## src/rtl/pin_entry_controller.sv

```systemverilog
// Keypad PIN collector for the account authenticator; status sampled SETTLE_CYCLES after submit, result pulses one cycle later.
// Optional ENTRY_TIMEOUT_EN adds an inactivity timeout in ENTRY; no backpressure, strobes outside ENTRY are dropped.
module pin_entry_controller #(
   parameter int PIN_DIGITS     = 4,
   parameter int MAX_TRIES      = 3,
   parameter int SETTLE_CYCLES  = 2,
   parameter int TIMEOUT_CYCLES = 1000
) (
   input  logic        clk,
   input  logic        rst,
   input  logic        card_inserted,
   input  logic [3:0]  card_acc_num,
   input  logic        digit_valid,
   input  logic [3:0]  digit,
   input  logic        clear,
   input  logic        enter,
   input  logic        acc_found_stat,
   input  logic        acc_auth_stat,
   output logic [3:0]  acc_num,
   output logic [15:0] pin,
   output logic [2:0]  digit_count,
   output logic [2:0]  attempts_left,
   output logic        busy,
   output logic        auth_ok,
   output logic        auth_fail,
   output logic        no_account,
   output logic        granted,
   output logic        locked,
   output logic        timeout
);

   typedef enum logic [2:0] {IDLE, ENTRY, CHECK, GRANTED, LOCKED} state_t;

   localparam int            SW        = (SETTLE_CYCLES > 1) ? $clog2(SETTLE_CYCLES + 1) : 1;
   localparam logic [SW-1:0] SETTLE_LD = SW'(SETTLE_CYCLES);
   localparam logic [2:0]    PIN_LEN   = 3'(PIN_DIGITS);
   localparam logic [2:0]    TRIES     = 3'(MAX_TRIES);

   state_t          state, state_nx;
   logic [3:0]      acc_nx;
   logic [15:0]     pin_nx;
   logic [2:0]      cnt_nx, att_nx;
   logic [SW-1:0]   settle, settle_nx;
   logic            ok_nx, fail_nx, noacc_nx;

`ifdef ENTRY_TIMEOUT_EN
   localparam logic [15:0] TMO_LAST = 16'(TIMEOUT_CYCLES - 1);
   logic [15:0] tmo_cnt, tmo_cnt_nx;
   logic        tmo_nx, tmo_r;
`endif

   always_comb begin
      state_nx  = state;
      acc_nx    = acc_num;
      pin_nx    = pin;
      cnt_nx    = digit_count;
      att_nx    = attempts_left;
      settle_nx = settle;
      ok_nx     = 1'b0;
      fail_nx   = 1'b0;
      noacc_nx  = 1'b0;
`ifdef ENTRY_TIMEOUT_EN
      tmo_cnt_nx = '0;
      tmo_nx     = 1'b0;
`endif
      case (state)
         IDLE: begin
            if (card_inserted) begin
               state_nx = ENTRY;
               acc_nx   = card_acc_num;
               pin_nx   = '0;
               cnt_nx   = '0;
               att_nx   = TRIES;
            end
         end
         ENTRY: begin
            if (clear) begin
               pin_nx = '0;
               cnt_nx = '0;
            end else if (digit_valid) begin
               if (digit <= 4'd9 && digit_count < PIN_LEN) begin
                  pin_nx = pin * 16'd10 + {12'd0, digit};
                  cnt_nx = digit_count + 3'd1;
               end
            end else if (enter && digit_count == PIN_LEN) begin
               state_nx  = CHECK;
               settle_nx = SETTLE_LD;
            end
`ifdef ENTRY_TIMEOUT_EN
            // Any keypad strobe restarts the inactivity window.
            if (!(clear || digit_valid || enter)) begin
               if (tmo_cnt == TMO_LAST) begin
                  tmo_nx   = 1'b1;
                  state_nx = IDLE;
                  pin_nx   = '0;
                  cnt_nx   = '0;
                  acc_nx   = '0;
               end else begin
                  tmo_cnt_nx = tmo_cnt + 16'd1;
               end
            end
`endif
         end
         CHECK: begin
            // Final settle cycle: authenticator outputs are stable now.
            if (settle == SW'(1)) begin
               if (!acc_found_stat) begin
                  noacc_nx = 1'b1;
                  state_nx = LOCKED;
                  pin_nx   = '0;
               end else if (acc_auth_stat) begin
                  ok_nx    = 1'b1;
                  state_nx = GRANTED;
               end else begin
                  fail_nx = 1'b1;
                  att_nx  = attempts_left - 3'd1;
                  pin_nx  = '0;
                  cnt_nx  = '0;
                  state_nx = (attempts_left == 3'd1) ? LOCKED : ENTRY;
               end
            end else begin
               settle_nx = settle - SW'(1);
            end
         end
         LOCKED:  pin_nx = '0;
         default: ;
      endcase

      // Card removal overrides everything, including a same-cycle status sample.
      if (state != IDLE && !card_inserted) begin
         state_nx = IDLE;
         acc_nx   = '0;
         pin_nx   = '0;
         cnt_nx   = '0;
         ok_nx    = 1'b0;
         fail_nx  = 1'b0;
         noacc_nx = 1'b0;
`ifdef ENTRY_TIMEOUT_EN
         tmo_nx     = 1'b0;
         tmo_cnt_nx = '0;
`endif
      end
   end

   always_ff @(posedge clk or posedge rst) begin
      if (rst) begin
         state         <= IDLE;
         acc_num       <= '0;
         pin           <= '0;
         digit_count   <= '0;
         attempts_left <= TRIES;
         settle        <= '0;
         auth_ok       <= 1'b0;
         auth_fail     <= 1'b0;
         no_account    <= 1'b0;
      end else begin
         state         <= state_nx;
         acc_num       <= acc_nx;
         pin           <= pin_nx;
         digit_count   <= cnt_nx;
         attempts_left <= att_nx;
         settle        <= settle_nx;
         auth_ok       <= ok_nx;
         auth_fail     <= fail_nx;
         no_account    <= noacc_nx;
      end
   end

`ifdef ENTRY_TIMEOUT_EN
   always_ff @(posedge clk or posedge rst) begin
      if (rst) begin
         tmo_cnt <= '0;
         tmo_r   <= 1'b0;
      end else begin
         tmo_cnt <= tmo_cnt_nx;
         tmo_r   <= tmo_nx;
      end
   end
   assign timeout = tmo_r;
`else
   // Without the feature ENTRY waits forever; the parameter is kept for a uniform interface.
   assign timeout = (TIMEOUT_CYCLES < 0);
`endif

   assign busy    = (state == CHECK);
   assign granted = (state == GRANTED);
   assign locked  = (state == LOCKED);

endmodule

```

## config.mk

```make
export PLATFORM = asap7
export DESIGN_NAME = pin_entry_controller
export DESIGN_NICKNAME = d
export VERILOG_FILES = /design/src/rtl/pin_entry_controller.sv
export SDC_FILE = /design/constraint.sdc
export NUM_CORES = 1
export LEC_CHECK = 0
export BUFFER_PORTS_ARGS = -buffer_cell BUFx3_ASAP7_75t_R
export CAP_MARGIN = 20
export CORE_MARGIN = 3
export CORE_UTILIZATION = 30
export CORNER = WC
export DETAILED_ROUTE_END_ITERATION = 8
export PLACE_DENSITY = 0.48
export SLEW_MARGIN = 20
export SYNTH_ARGS = -nofsm -noshare
export SYNTH_HDL_FRONTEND = slang
export SYNTH_SLANG_ARGS = --single-unit
```

## constraint.sdc

```tcl
# times in ps, capacitances in fF
create_clock -name clk -period 630 [get_ports clk]
set_clock_uncertainty 10 [all_clocks]
set_input_delay 63 -clock clk [delete_from_list [all_inputs] [get_ports clk]]
set_output_delay 63 -clock clk [all_outputs]
set_load 3 [all_outputs]
```

# After elaboration in Yosys (flattened, before gate mapping)
# Cells that the tools add are included.
dict set report classes {
  shifts 0
  n_lt_le_gt_ge 2
  multipliers 1
  eq_ne 25
  bitwise_logic 0
  n_mux 55
  n_addsub 4
  reduce_logical 18
  div 0
}
# cell n
set ops {}
lappend ops {{16-bit two-way mux} 8}
lappend ops {{16-bit one-hot mux with 4 select lines} 1}
lappend ops {{3-bit two-way mux} 21}
lappend ops {{3-bit one-hot mux with 3 select lines} 2}
lappend ops {{16-bit by 4-bit adder with 16-bit output} 1}
lappend ops {{16-bit by 3-bit multiplier with 15-bit output (second input constant)} 1}
lappend ops {{1-bit two-way mux} 14}
lappend ops {{2-bit inequality test (second input constant)} 7}
lappend ops {{4-bit two-way mux} 3}
lappend ops {{3-bit inequality test (second input constant)} 4}
lappend ops {{6-bit AND reduction} 2}
lappend ops {{5-bit AND reduction} 2}
lappend ops {{2-bit two-way mux} 4}
lappend ops {{4-bit inequality test (second input constant)} 2}
lappend ops {{2-bit nonzero test} 4}
lappend ops {{7-bit AND reduction} 1}
lappend ops {{3-bit by 1-bit equality test with 1-bit output (second input constant)} 2}
lappend ops {{3-bit by 2-bit equality test with 1-bit output (second input constant)} 2}
lappend ops {{3-bit equality test (second input constant)} 2}
lappend ops {{3-bit by 2-bit inequality test with 1-bit output (second input constant)} 2}
lappend ops {{3-bit one-hot mux with 2 select lines} 1}
lappend ops {{5-bit nonzero test} 1}
lappend ops {{4-bit <= comparator (second input constant)} 1}
lappend ops {{4-bit by 3-bit inequality test with 1-bit output (second input constant)} 1}
lappend ops {{14 further kinds} 16}
dict set report word_totals {
  mem_bits_rw 0
  mem_bits_ro 0
  output_inout_bits 33
  regBits 34
  input_bits 16
  latchBits 0
  mem_count 0
}

# Logic depth before layout (Yosys ltp)
# Gate-level depths: netlist of run 1.
dict set report logic_depth {
  ltp_word 7
  ltp_mapped 14
  ltp_nobuf 12
}

# Worst setup path after synthesis of run 1
# OpenSTA, ideal clock, no wires.
dict set report synth_path {
  kind {register -> register}
  startpoint {register pin[1]}
  endpoint {register pin[15]}
  path_buffers 2
  arrival_ps 661.1
  setup_time_ps 34.4
  setup_slack_ps -75.5
  required_ps 585.6
  path_stages_with_launch 13
  cell_sequence {DFFASRHQNx1 > BUFx12f > INVx1 > FAx1 > OR4x1 > AOI22x1 > AND5x2 > AND3x4 > OA211x2 > BUFx6f > AND5x2 > XNOR2x1 > AO22x2}
}
dict set report synth_via {
  elab_chain_len 7
}
# element line
set synth_rtl {}
lappend synth_rtl {{start, declared} 20} ;# output logic [15:0] pin,
lappend synth_rtl {{start signal, assigned} 159} ;# pin <= pin_nx;
lappend synth_rtl {{16-bit by 3-bit multiplier with 15-bit output} 82} ;# pin_nx = pin * 16'd10 + {12'd0, digit};
lappend synth_rtl {{16-bit by 4-bit adder with 16-bit output} 82}
lappend synth_rtl {{16-bit two-way mux} 81} ;# if (digit <= 4'd9 && digit_count < PIN_LEN) begin
lappend synth_rtl {{16-bit two-way mux} 80} ;# end else if (digit_valid) begin
lappend synth_rtl {{16-bit two-way mux} 77} ;# if (clear) begin
lappend synth_rtl {{16-bit one-hot mux with 4 select lines} 66} ;# case (state)
lappend synth_rtl {{16-bit two-way mux} 130} ;# if (state != IDLE && !card_inserted) begin
# Every way passes these cells. The select of a mux whose other input is x is not followed.
# A chain may end at the register's enable or synchronous reset.

# Worst setup path in the final report of run 1
dict set report layout_path {
  startpoint {register pin[0]}
  endpoint {register pin[15]}
}
# Same word-level chain as after synthesis.

==> results.toml, run 1 <==
[synthesis]
netlist_area_um2 = 51.1
ys_warn_count = 1
synthArstFlopShare_pct = 100
netlist_instances = 403
synth_cell_types = 47
avgSynthCellArea_um2 = 0.127
synth-seq-cells = 34
yosysMostFrequentCell = "INVx1"
dominantRegCellSynth = "DFFASRHQNx1"
synth_top_area_share_pct = 25.2
synth_top_area_cell = "DFFASRHQNx1"
yosys-top-cells-count = "INVx1, DFFASRHQNx1, AO21x1"
yosysSeqAreaShare_pct = 25.2
synth_area_leaders = "DFFASRHQNx1, XNOR2x2, XOR2x2, AO21x1, AND3x1"

[detailed_routing]
viasPerCell = 6.33
drcViolationCount = 0
firstDrtPassIters = 3
routedWlPerCell_um = 1.95
postRouteAntennaNets = 0
drt-initial-drc-count = 65
wl_um = 1180
routed-via-count = 3840

[setup_path]
arrival_ps = 682
crit_path_end_kind = "flop"
critical_path_required_ps = 676
r2r_setup_slack_ps = -6
worst_path_max_delay_cell = "DFFASRHQNx1"
cpMostUsedCell = "AND5x2"
criticalPathCategory = "flop to flop"
path_max_fanout = 6
slowest_delay_ps = 126
crit_chain = "INVx6, AND2x4, FAx1, OR4x1, AOI22x1, AND5x2, AND3x4, OA211x2, AND5x2, XNOR2x1, AO22x2"
startpoint_type = "flop"

[outcome]
violations = "setup timing"
status = "finished with violations"

[pwr]
powerDensity_nw_per_um2 = 3260
p_leak_uw = 0.842
ir_drop_mv = 1.05

[global_route]
busiest_layer = "M2"
overflow = 0
grt_pass1_wl_um = 1870
track_usage_pct = 3.93
grtUsagem4_pct = 1.58
use_m3_pct = 7.79
use_m2_pct = 8.61
grt_pass1_vias = 3576
grt_max_degree = 35

[clocking]
cts_buffer_depth = 2
htree_levels = 2
clock-sinks = 34
cts_tree = "built"
cts.clk_slew.worst_paths_ps = 38
clock_latency_ps = 81
cts_buffers = 5
cts_root_buffer = "BUFx4"

[floorplan]
die_y_um = 19.0
core-area_um2 = 165
num_io_pins = 49
num_rows = 47
dieArea_um2 = 363
die_x_um = 19.0
initial_utilization_pct = 30.9

[sta]
setup_violations = 3
grt_setup_unrepaired = "true"
slew_headroom_pct = 52.3
worst_slack_ps = -6.04
worst_slew_pin_slew_ps = 152
whs_ps = 2.26
finalCritPeriodShare_pct = 101
fmax_mhz = 1570
tns_ps = -16.0
period_minus_slack_ps = 636
hold_violations = 0
slew_violations = 0

[placement]
io_buffers = 47
dp_hpwl_um = 969
postPlaceCellArea_um2 = 59.5
place_ws_ps = -14.4
routabilityCongestion = 0.522

[finish]
fin_nets = 529
diodes = 0
area_delta_synth_final_pct = 20.9
final_area_um2 = 61.8
utilization_pct = 37.4
drive_gt1_share_pct = 44.1

[run]
maxCapViolCount = 0

[hold_path]
worst_hold_path_type = "input port to asynchronous set/reset pin"
layout make-up:
| cell class | count | area, um2 |
|---|---|---|
| repair buffers | 99 | 8.49 |
| clock inverters | 3 | 0.248 |
| flip-flops and latches | 34 | 12.9 |
| fillers | 883 | 103 |
| well taps | 94 | 2.74 |
| clock buffers | 5 | 0.510 |
| tie cells | 35 | 1.53 |
| inverters | 48 | 2.32 |
| multi-input cells | 289 | 33.0 |
power by group:
group / total (uW) / internal, uW / switching, uW
registers: 54.7 / 47.2 / 7.40
logic: 114 / 52.5 / 61.2
clock network: 32.2 / 13.0 / 19.1
total: 201 / 113 / 87.7
worst max-delay path, delay by kind of cell (launching register included):
kind                       cells  cell delay, ps
DFF                            1             126
xor gates and xnor gates       1              33
adders and majority gates      1              44
and+or+nand+nor                5             257
buffers and inverters          1              21
AOI/OAI and AO/OA              3             120
through the flow:
stage / total power [uW] / instances
4_1_cts: 203 / 599
5_1_grt: 212 / 607
6_report: 201 / 607
3_3_place_gp: 169 / 582
2_1_floorplan: 148 / 436
3_5_place_dp: 170 / 582
layer usage:
metal	up-vias	routed length, um
M2	2144	481
M3	120	571
M1	1542	-
M7	-	0
M6	0	0
M5	0	43
M4	34	87
worst paths after layout:
path / startpoint / to / cells past startpoint
hold reg to reg: attempts_left[0]$_DFFE_PP1P_ / attempts_left[0]$_DFFE_PP1P_ / 1
setup / recovery: pin[0]$_DFFE_PP0P_ / pin[15]$_DFFE_PP0P_ / 11
hold / removal: rst / pin[15]$_DFFE_PP0P_ / 3
setup reg to reg: pin[0]$_DFFE_PP0P_ / pin[15]$_DFFE_PP0P_ / 11
min in group clk: card_inserted / state[2]$_DFFE_PP0P_ / 2
max in group asynchronous: rst / pin[3]$_DFFE_PP0P_ / 5
cell families after synthesis:
kind of cell	Yosys count	share of synthesized area, %
AOI/OAI and AO/OA	102	23.7
other	2	0.171
DFF	34	25.2
buffers and inverters	78	10.0
adders and majority gates	6	1.68
xor gates and xnor gates	42	13.3
and+or+nand+nor	139	25.8
layout by cell type, fill, tap and decap left out, drive strengths merged, types with 18 or more instances in the layout:
cell,instances
AO21,26
BUF,104
XNOR2,25
INV,51
AND3,26
DFFASRHQN,34
TIEHI,34
AND2,23
OR3,18
NAND2,20
flip-flops by register name, summed over array words and instances, names as in the netlist:
register,count
no_account,1
acc_num,4
attempts_left,3
pin,16
state,3
auth_fail,1
auth_ok,1
settle,2
digit_count,3
what timing repair did:
action	CTS	global route
gates resized for setup	1	0
hold buffers	6	1
gates cloned	0	0
hold endpoints to repair	5	8
pin swaps	4	9
setup buffers	3	5
setup endpoints to repair	4	5
Power figures use the tool's default switching activity.
==> inputs of run 2 (changes only) <==
--- a/config.mk
+++ b/config.mk
@@ -8,10 +8,10 @@
 export BUFFER_PORTS_ARGS = -buffer_cell BUFx3_ASAP7_75t_R
 export CAP_MARGIN = 20
 export CORE_MARGIN = 3
-export CORE_UTILIZATION = 30
+export CORE_UTILIZATION = 54
 export CORNER = WC
 export DETAILED_ROUTE_END_ITERATION = 8
-export PLACE_DENSITY = 0.48
+export PLACE_DENSITY = 0.77
 export SLEW_MARGIN = 20
 export SYNTH_ARGS = -nofsm -noshare
 export SYNTH_HDL_FRONTEND = slang
==> run 2 against run 1 <==
The flow still finishes with violations (setup timing); final area is 2.1% lower; setup slack lost 4.7 ps; global-route usage up 1.3 points; die area down 32%; count of clock-buffer cells in the layout is 2 higher; sequential share of layout area grew 0.44 points; flip-flop and latch count unchanged; combinational power hardly changed; clock power up 5%; critical path type unchanged; largest power group unchanged.
==> results.toml, run 2 (synthesis results as in run 1) <==
[finish]
final_cell_mix = "BUFx3, BUFx2, INVx1"
fill_cells = 504
area_delta_synth_final_pct = 18.4
utilization_pct = 66.2
diodes = 0
fin_nets = 523
drive_gt1_share_pct = 43.6
regMostFlops = "pin"
reg_top3 = "pin (16), acc_num (4)"
largest_register_ffs = 16
final_area_um2 = 60.5
layout.cells.most_common = "BUFx3"
seq_area_um2 = 12.9
multiInputGateArea_um2 = 33.1

[pwr]
powerDensity_nw_per_um2 = 3340
p_leak_uw = 0.828
ir_drop_mv = 1.89
finalPower_uw = 202

[floorplan]
die_y_um = 15.7
core-area_um2 = 91.3
num_io_pins = 49
die_x_um = 15.7
dieArea_um2 = 247
num_rows = 35
initial_utilization_pct = 55.9

[detailed_routing]
routedWlPerCell_um = 1.86
firstDrtPassIters = 3
routed-via-count = 3897
drt-initial-drc-count = 65
postRouteAntennaNets = 0
viasPerCell = 6.75
wl_um = 1070
drcViolationCount = 0

[setup_path]
crit_path_end_kind = "flop"
critical_path_required_ps = 672
startpoint_type = "flop"
path_max_fanout = 6
arrival_ps = 683
slowest_delay_ps = 128
worst_path_max_delay_cell = "DFFASRHQNx1"
criticalPathCategory = "flop to flop"
crit_chain = "INVx6, AND2x4, FAx1, OR4x1, AOI22x1, AND5x2, AND3x4, OA211x2, AND5x2, XNOR2x1, AO22x2"
cpMostUsedCell = "AND5x2"

[hold_path]
worst_hold_path_type = "input port to flop"

[global_route]
grtUsagem4_pct = 2.06
use_m2_pct = 11.6
grt_pass1_wl_um = 1740
track_usage_pct = 5.24
busiest_layer = "M2"
grt_pass1_vias = 3589
use_m3_pct = 10.6
overflow = 0
grt_max_degree = 35

[clocking]
cts_tree = "built"
htree_levels = 2
clock-sinks = 34
cts_buffers = 5
cts_buffer_depth = 2
cts_root_buffer = "BUFx2"
cts.clk_slew.worst_paths_ps = 52
clock_latency_ps = 79

[sta]
tns_ps = -22.8
setup_violations = 3
worst_slew_pin_slew_ps = 229
hold_violations = 0
worst_slack_ps = -10.7
fmax_mhz = 1560
grt_setup_unrepaired = "true"
slew_headroom_pct = 28.4
slew_violations = 0
finalCritPeriodShare_pct = 102
period_minus_slack_ps = 641

[placement]
postPlaceCellArea_um2 = 58.5
routabilityCongestion = 0.572
place_ws_ps = -9.88
dp_hpwl_um = 881
io_buffers = 47

[outcome]
violations = "setup timing"
status = "finished with violations"

[run]
maxCapViolCount = 0
run 2: final cells by class:
type	count	share of cell area, %
inverters	48	3.83
tie cells	35	2.53
clock inverters	1	0.145
multi-input cells	289	54.7
repair buffers	93	12.8
flip-flops and latches	34	21.3
clock buffers	7	1.23
well taps	70	3.38
run 2: what timing repair did:
action | in CTS | in global routing
hold buffers | 6 | 0
setup buffers | 5 | 4
gates resized for setup | 0 | 2
setup endpoints to repair | 4 | 5
endpoints found under the hold margin | 5 | 0
pin swaps | 8 | 8
run 2: worst max-delay path, delay by kind of cell, from the launching register on:
kind | cells | cell delay [ps]
xor gates and xnor gates | 1 | 33
AOI/OAI and AO/OA | 3 | 120
buffers and inverters | 1 | 20
DFF | 1 | 128
and+or+nand+nor | 5 | 257
adders and majority gates | 1 | 45
run 2: final timing paths:
| kind | to | slack [ps] | depth (start not counted) | startpoint |
|---|---|---|---|---|
| worst max-delay path | pin[15]$_DFFE_PP0P_ | -11 | 11 | pin[0]$_DFFE_PP0P_ |
| worst min-delay path | state[2]$_DFFE_PP0P_ | 5 | 2 | card_inserted |
| worst max register to register | pin[15]$_DFFE_PP0P_ | -11 | 11 | pin[0]$_DFFE_PP0P_ |
| worst min register to register | attempts_left[0]$_DFFE_PP1P_ | 83 | 1 | attempts_left[0]$_DFFE_PP1P_ |
| max in group asynchronous | attempts_left[0]$_DFFE_PP1P_ | 484 | 2 | rst |
| min in group asynchronous | state[2]$_DFFE_PP0P_ | 18 | 2 | rst |
run 2: report_power, final:
group          leakage [uW]  switching [uW]  internal, uW
logic                 0.747            60.7          52.1
registers            0.0677            7.58          47.1
clock network        0.0137            17.4          16.4
run 2: routing by layer:
layer  wire [um]  share of wire (%)
M2           383                 36
M3           527                 49
M4           128                 12
M5            33                3.1
M6             0                  0
M7             0                  0
run 2: stage by stage:
| stage | std cells | hold WS, ps |
|---|---|---|
| global route | 577 | 1.63 |
| global placement | 554 | 82.0 |
| detailed placement | 554 | 83.3 |
| finish | 577 | 4.82 |
| floorplan | 436 | 53.6 |
| CTS | 573 | 5.24 |
==> inputs of run 3 (changes only) <==
--- a/config.mk
+++ b/config.mk
@@ -7,8 +7,10 @@
 export LEC_CHECK = 0
 export BUFFER_PORTS_ARGS = -buffer_cell BUFx3_ASAP7_75t_R
 export CAP_MARGIN = 20
+export CELL_PAD_IN_SITES_DETAIL_PLACEMENT = 2
+export CELL_PAD_IN_SITES_GLOBAL_PLACEMENT = 2
 export CORE_MARGIN = 3
-export CORE_UTILIZATION = 54
+export CORE_UTILIZATION = 35
 export CORNER = WC
 export DETAILED_ROUTE_END_ITERATION = 8
 export PLACE_DENSITY = 0.77
==> run 3 against run 2 <==
The run now ends clean; clock power is 4% lower; final area is 1.1% higher; fmax increased by 2.4%; combinational power is essentially flat; critical path depth decreased by 1; final cell count increased by 2.4%; setup slack better by 15 ps; worst hold slack gained 0.37 ps; first-iteration DRC count is 48% higher; total power up 0.67%; die area increased by 32%; count of clock-buffer cells in the layout is 2 lower; critical endpoint is now pin[13]$_DFFE_PP0P_; largest power group unchanged.
==> results.toml, run 3 (synthesis results as in run 1) <==
[outcome]
status = "finished clean"

[detailed_routing]
wl_um = 1320
wl_m2_um = 503
firstDrtPassIters = 4
viasPerCell = 6.57
routed-via-count = 3883
m4_length_um = 106
drcViolationCount = 0
route.m3.wl_um = 667
drt-initial-drc-count = 96
routedWlPerCell_um = 2.24
postRouteAntennaNets = 0

[global_route]
track_usage_pct = 4.79
overflow = 0
use_m3_pct = 9.90
use_m2_pct = 10.0
grt_pass1_vias = 3865
grt_max_degree = 35
busiest_layer = "M2"
grt_pass1_wl_um = 2040
grtUsagem4_pct = 1.88

[pwr]
p_leak_uw = 0.836
powerDensity_nw_per_um2 = 3330
clock_power_share_pct = 15.9
internal_power_uw = 113
power_frac_seq_pct = 27.0
switching_share_pct = 44.2
p_sw_uw = 89.9
finalPower_uw = 203
ir_drop_mv = 1.29
pwr-share-comb_pct = 57.1

[setup_path]
path_buf_inv = 1
cp.depth = 10
path_max_fanout = 6
worst_path_max_delay_cell = "DFFASRHQNx1"
criticalPathCategory = "flop to flop"
arrival_ps = 670
crit_chain = "BUFx3, MAJx2, OR3x1, AO221x1, AO21x1, AND3x4, OA211x2, AND3x1, XOR2x2, AO22x2"
cp_top_family = "compound AO/OA/AOI/OAI gates"
crit_path_end_kind = "flop"
critical_path_required_ps = 674
startpoint_type = "flop"
r2r_cells = 10
slowest_delay_ps = 119

[clocking]
cts_buffers = 5
cts_tree = "built"
clock-sinks = 34
clock_latency_ps = 80
cts_buffer_depth = 2
cts.clk_slew.worst_paths_ps = 36
htree_levels = 2
cts_root_buffer = "BUFx4"

[floorplan]
num_io_pins = 49
num_rows = 43
core-area_um2 = 140
dieArea_um2 = 327
die_y_um = 18.1
initial_utilization_pct = 36.5
die_x_um = 18.1

[sta]
hold_violations = 0
slew_headroom_pct = 54.5
worst_slew_pin_slew_ps = 146
slew_violations = 0
period_minus_slack_ps = 626
whs_ps = 5.19
finalCritPeriodShare_pct = 99.3
grt_setup_unrepaired = "true"
setup_violations = 0
fmax_mhz = 1600

[placement]
io_buffers = 47
routabilityCongestion = 0.541
dp_hpwl_um = 1060

[finish]
reg_top3 = "pin (16), acc_num (4)"
fin_nets = 521
area_delta_synth_final_pct = 19.7
final_cell_mix = "BUFx3, INVx1, DFFASRHQNx1, TIEHIx1, BUFx2"
drive_gt1_share_pct = 43.4
diodes = 0
regMostFlops = "pin"
layout.cells.most_common = "BUFx3"
largest_register_ffs = 16

[hold_path]
worst_hold_path_type = "input port to asynchronous set/reset pin"

[run]
maxCapViolCount = 0
run 3: path summary, 6_finish.rpt:
check,startpoint,end,slack [ps]
max in group asynchronous,rst,digit_count[1]$_DFFE_PP0P_,514
min reg2reg,attempts_left[0]$_DFFE_PP1P_,attempts_left[0]$_DFFE_PP1P_,80
max,pin[1]$_DFFE_PP0P_,pin[13]$_DFFE_PP0P_,4
max reg2reg,pin[1]$_DFFE_PP0P_,pin[13]$_DFFE_PP0P_,4
min,rst,auth_ok$_DFF_PP0_,5
min in group clk,card_inserted,state[2]$_DFFE_PP0P_,9
run 3: repair_timing:
action | CTS | global route
pin swaps | 4 | 4
endpoints found under the hold margin | 4 | 9
gates cloned | 0 | 0
resized for setup | 3 | 1
setup buffers | 4 | 2
hold buffers | 4 | 2
endpoints found under the setup margin | 4 | 4
run 3: routing by layer:
layer | part of all wire [%] | vias up
M7 | 0 | -
M6 | 0 | 0
M5 | 3.4 | 0
M4 | 8.0 | 29
M3 | 50 | 134
M2 | 38 | 2196
M1 | - | 1524
run 3: through the flow:
stage	setup TNS, ps	worst slack, ps	utilization, %	cells	instance area (um2)
after floorplan	-61.2	-28.5	-	436	52.6
after global placement	-5.64	-4.40	42.2	569	59.1
after detailed placement	-24.4	-13.4	42.2	569	59.1
after CTS	-0.976	-0.976	43.3	585	60.5
after global routing	-25.7	-13.6	43.7	591	61.1
final	0	4.12	43.7	591	61.1
run 3: final cells by class:
| class | count | area [um2] |
|---|---|---|
| tie | 35 | 1.53 |
| timing repair buffer | 91 | 8.08 |
| clock buffer | 5 | 0.510 |
| multi-input combinational | 289 | 33.0 |
| tap | 86 | 2.51 |
| clock inverter | 3 | 0.248 |
| fill | 930 | 78.7 |
| inverter | 48 | 2.33 |
| sequential | 34 | 12.9 |
run 3: worst reg2reg max path, stage delays in order (launching register included):
cell         delay [ps]
DFFASRHQNx1         119
BUFx3                44
MAJx2                49
OR3x1                47
AO221x1              59
AO21x1               44
AND3x4               44
OA211x2              72
AND3x1               34
XOR2x2               48
AO22x2               30
run 3: power groups by stage:
stage               Clock [uW]  Sequential [uW]  Combinational, uW
CTS                       33.0             55.1                116
finish                    32.3             54.9                116
global placement             0             56.2                112
global route              35.0             55.6                123
detailed placement           0             56.5                114
floorplan                    0             53.2               95.1
